### src/rtl/tpic_refresh_ctrl.sv
// Serializes the relay image into a daisy-chained TPIC driver string, latches it,
// and checks the previously latched frame as it comes back out of the chain's SO pin.
module tpic_refresh_ctrl #(
  parameter int unsigned WIDTH       = 432,
  parameter int unsigned CLK_DIV     = 2,
  parameter int unsigned REFRESH_CYC = 50000
) (
  input  logic             clk,
  input  logic             reset,
  input  logic [WIDTH-1:0] data,
  input  logic             force_req,
  input  logic             err_clr,
  input  logic             sin,
  output logic             sclk,
  output logic             sout,
  output logic             rck,
  output logic             g_n,
  output logic             busy,
  output logic             frame_done,
  output logic             verify_err,
  output logic [15:0]      frame_cnt
);

  localparam int unsigned DW     = (CLK_DIV > 1) ? $clog2(CLK_DIV) : 1;
  localparam int unsigned BW     = $clog2(WIDTH);
  localparam int unsigned TW     = (REFRESH_CYC > 1) ? $clog2(REFRESH_CYC) : 1;
  localparam int unsigned RLAST  = (REFRESH_CYC == 0) ? 0 : REFRESH_CYC - 1;
  localparam logic [TW-1:0] RLAST_T = TW'(RLAST);

  typedef enum logic [2:0] {IDLE, LOAD, SHIFT, LATCH, GAP} state_t;

  state_t           state, state_nxt;
  logic [DW-1:0]    div_cnt;
  logic             hi;
  logic [BW-1:0]    bit_cnt;
  logic [WIDTH-1:0] shreg, snap, cap, last_sent;
  logic             hold_bit;
  logic             have_prev;
  logic             pending;
  logic [TW-1:0]    timer;

  logic div_last, bit_last, timer_exp, start;

  assign div_last  = (div_cnt == DW'(CLK_DIV - 1));
  assign bit_last  = (bit_cnt == BW'(WIDTH - 1));
  assign timer_exp = (REFRESH_CYC != 0) && (timer == RLAST_T);
  assign start     = pending | force_req | (data != last_sent) | timer_exp;

  always_ff @(posedge clk) begin
    if (!reset) state <= IDLE;
    else        state <= state_nxt;
  end

  always_comb begin
    state_nxt  = state;
    sclk       = 1'b0;
    sout       = 1'b0;
    rck        = 1'b0;
    busy       = 1'b0;
    frame_done = 1'b0;
    case (state)
      IDLE:  if (start) state_nxt = LOAD;
      LOAD: begin
        busy      = 1'b1;
        state_nxt = SHIFT;
      end
      SHIFT: begin
        busy = 1'b1;
        sclk = hi;
        // shreg has already advanced in the high phase, so hold the bit being clocked
        sout = hi ? hold_bit : shreg[WIDTH-1];
        if (div_last && hi && bit_last) state_nxt = LATCH;
      end
      LATCH: begin
        busy = 1'b1;
        rck  = 1'b1;
        if (div_last) begin
          frame_done = 1'b1;
          state_nxt  = GAP;
        end
      end
      GAP: begin
        busy = 1'b1;
        if (div_last) state_nxt = IDLE;
      end
      default: state_nxt = IDLE;
    endcase
  end

  always_ff @(posedge clk) begin
    if (!reset) begin
      div_cnt    <= '0;
      hi         <= 1'b0;
      bit_cnt    <= '0;
      shreg      <= '0;
      snap       <= '0;
      cap        <= '0;
      last_sent  <= '0;
      hold_bit   <= 1'b0;
      have_prev  <= 1'b0;
      pending    <= 1'b0;
      timer      <= '0;
      g_n        <= 1'b1;
      verify_err <= 1'b0;
      frame_cnt  <= '0;
    end else begin
      if (state == IDLE && !start) timer <= timer + TW'(1);
      else                         timer <= '0;

      if (state == LOAD)                     pending <= force_req;
      else if (state != IDLE && force_req)   pending <= 1'b1;

      if (state == SHIFT || state == LATCH || state == GAP)
        div_cnt <= div_last ? '0 : div_cnt + DW'(1);
      else
        div_cnt <= '0;

      if (state == LOAD) begin
        shreg   <= data;
        snap    <= data;
        bit_cnt <= '0;
        hi      <= 1'b0;
      end

      if (state == SHIFT && div_last) begin
        if (!hi) begin
          cap      <= {cap[WIDTH-2:0], sin};
          hold_bit <= shreg[WIDTH-1];
          shreg    <= {shreg[WIDTH-2:0], 1'b0};
          hi       <= 1'b1;
        end else begin
          hi      <= 1'b0;
          bit_cnt <= bit_cnt + BW'(1);
        end
      end

      // compare against last_sent before it is overwritten with this frame's image
      if (state == LATCH && div_last) begin
        frame_cnt <= frame_cnt + 16'd1;
        last_sent <= snap;
        g_n       <= 1'b0;
        have_prev <= 1'b1;
      end

      if (state == LATCH && div_last && have_prev && (cap != last_sent))
        verify_err <= 1'b1;
      else if (err_clr)
        verify_err <= 1'b0;
    end
  end

endmodule
### config.mk
export PLATFORM = asap7
export DESIGN_NAME = tpic_refresh_ctrl
export DESIGN_NICKNAME = d
export VERILOG_FILES = /design/src/rtl/tpic_refresh_ctrl.sv
export SDC_FILE = /design/constraint.sdc
export NUM_CORES = 2
export LEC_CHECK = 0
export ABC_CLOCK_PERIOD_IN_PS = 440
export BUFFER_PORTS_ARGS = -buffer_cell BUFx2_ASAP7_75t_R
export CAP_MARGIN = 5
export CORE_MARGIN = 1
export CORE_UTILIZATION = 50
export CORNER = TC
export DETAILED_ROUTE_END_ITERATION = 6
export MAX_ROUTING_LAYER = M5
export PLACE_DENSITY_LB_ADDON = 0.3
export SYNTH_ARGS = -nofsm -noshare
export SYNTH_HDL_FRONTEND = slang
export SYNTH_SLANG_ARGS = --single-unit
### constraint.sdc
# times in ps, capacitances in fF
create_clock -name clk -period 440 [get_ports clk]
set_input_delay 44 -clock clk [delete_from_list [all_inputs] [get_ports clk]]
set_output_delay 44 -clock clk [all_outputs]
set_load 3 [all_outputs]
==> results.ini <==
[outcome]
status=finished with violations
violations=negative setup slack

[timing]
fin_crit_sh_pct=109
max_freq_mhz=2090
finalSetupTns_ps=-640
min_period_ps=478
worst_slew_pin_slew_ps=318
setup_viol=20
max_slew_margin_pct=0.597
hold_viol_final=0
worst_slack_ps=-37.9
drv_slew=0
fin_skew_ps=18.1
rsz0062_at_grt=true

[clock_network]
numCtsBuffers=96
clkSinkCount=1779
cts_root_buf=BUFx16f
clkLatencyLatePin_ps=118
cts_setup_buffers=0
clkTransAtPathRegs_ps=20
clockBufferDepth=3
htree_num_levels=3
tritoncts=built

[floorplan]
fp.dieW_um=50.9
core-area_um2=2380
rows=180
dieArea_um2=2590
ios=460
dieHeight_um=50.9
initial_core_util_pct=50.4

[route]
wl_per_cell_um=4.54
via_per_inst=9.58
route.m3.wl_mm=21.8
drcViolationCount=0
first_pass_iters=5
vias=103000
m2Wirelength_mm=14.3
wl_m4_mm=10.1
ant_nets=0
wl_mm=48.7
drtIter0Drc=3999

[pwr]
finalPower_mw=16.1
p_per_area_nw_per_um2=11700
vdd_drop_max_mv=8.43
p_leak_nw=1410

[synthesis]
syn_area_per_cell_um2=0.134
syn_inst=8919
synth_cell_types=29
async_reset_ff_share_pct=0
synth_nets=9356
syn_area_um2=1200
synth-seq-area-share_pct=43.3
synthFlopType=DFFHQNx1
ys_warn_count=1
ys_ff_latch=1779

[cells_and_area]
nets=10600
layout_commonest_cell=DFFHQNx1
area_growth_syn_to_layout_pct=14.6
drive_gt1_share_pct=46.7
antenna_cells=0
mostFrequentLayoutCells=DFFHQNx1, OA211x2, BUFx2

[setup_path]
cp.arrival_ps=568
startpoint_type=flop
cp_max_fo=6
critPathRequiredTime_ps=531
endpoint_kind=flop
critPathKind=reg -> reg
rrSetupSlack_ps=-38

[placement]
place_congestion=0.959
numPortBuffers=459
hpwl_mm=37.0

[global_routing]
grt-ovfl-total=0
grt_usage_pct=27.8
grt_max_degree=135
grt_pass1_wl_mm=63.8
first_global_vias=81500

[run]
drv_cap=0

[worst_hold_path]
holdCritPathClass=in -> reg

-- worst max-delay path, cell delays in order, from the launching register on --
cell      delay [ps]
DFFHQNx1          58
XNOR2x2           48
OR4x1             44
OR5x1             49
OR5x1             39
OR5x1             46
OR5x1             56
BUFx6f            28
NOR2x1            22
AND2x4            31
AND3x1            25
-- per-layer routing --
layer | vias to the layer above | GRT usage (%) | part of all wire (%)
M2 | 55500 | 47.2 | 29
M3 | 12200 | 40.8 | 45
M4 | 1525 | 11.4 | 21
M7 | - | - | 0
M5 | 0 | 6.06 | 5.1
M1 | 33600 | - | -
M6 | 0 | - | 0
-- layout make-up --
cell class	count	area [µm²]
Multi-Input combinational cell	5257	575
Sequential cell	1779	519
Inverter	1156	50.6
Clock inverter	21	3.78
Fill cell	11400	1000
Clock buffer	158	53.7
Tap cell	451	13.2
Timing Repair Buffer	1910	157
-- state kept, by name, indices dropped and copies added, names as in the netlist, 3 cells and up --
| register | count |
|---|---|
| shreg | 432 |
| last_sent | 432 |
| state | 3 |
| snap | 432 |
| cap | 432 |
| bit_cnt | 9 |
| frame_cnt | 16 |
| timer | 16 |
-- repair_timing --
item,CTS,global route
hold endpoints to repair,778,0
setup endpoints to repair,19,19
resized for setup,1,1
pin swaps,5,2
hold buffers,813,0
gates cloned,0,1
-- synth_stat cells, types with 95 or more instances --
cell | number | area share [%]
OR4x1 | 176 | 1.5
XOR2x2 | 363 | 4.9
AO32x1 | 431 | 4.2
OA21x2 | 438 | 3.7
NAND2x1 | 938 | 6.9
BUFx2 | 727 | 4.4
AND3x1 | 469 | 3.4
OR2x2 | 400 | 2.9
DFFHQNx1 | 1779 | 43
OA211x2 | 1306 | 13
NOR2x1 | 96 | 0.70
INVx1 | 1156 | 4.2
AO21x1 | 95 | 0.69
XNOR2x2 | 184 | 2.5
-- metrics by stage --
step / hold slack (ps) / cells / area [µm²] / util, % / worst slack (ps)
floorplan: 54.0 / 8919 / 1200 / - / 6.84
global placement: 65.4 / 9739 / 1260 / 52.8 / -44.6
detailed placement: 65.8 / 9739 / 1260 / 52.8 / -45.1
CTS: 0.0423 / 10700 / 1370 / 57.8 / -24.9
global route: 3.90 / 10700 / 1370 / 57.8 / -34.5
finish: 13.1 / 10700 / 1370 / 57.8 / -37.9
-- kinds of logic (layout without fill, tap and decap cells) --
group | after synthesis | in the layout | synth area share (%)
AOI/OAI and AO/OA | 2513 | 2513 | 24.2
and+or+nand+nor | 2195 | 2196 | 16.4
buffers and inverters | 1884 | 3245 | 8.66
DFF | 1779 | 1779 | 43.3
xor gates and xnor gates | 548 | 548 | 7.34
-- power by group --
| part | internal, mW | total, mW | switching (mW) |
|---|---|---|---|
| clock | 2.74 | 4.57 | 1.83 |
| combinational | 2.29 | 4.79 | 2.50 |
| sequential | 6.34 | 6.70 | 0.362 |
| total | 11.4 | 16.1 | 4.70 |
-- worst paths after layout --
kind                                      from       endpoint  depth (start not counted)
worst min-delay path                 data[380]     shreg[380]                          5
worst min register to register        snap[18]  last_sent[18]                          2
worst max register to register  last_sent[313]       timer[2]                         10
worst max-delay path            last_sent[313]       timer[2]                         10
Note: power is estimated with default switching activity, not from simulation.
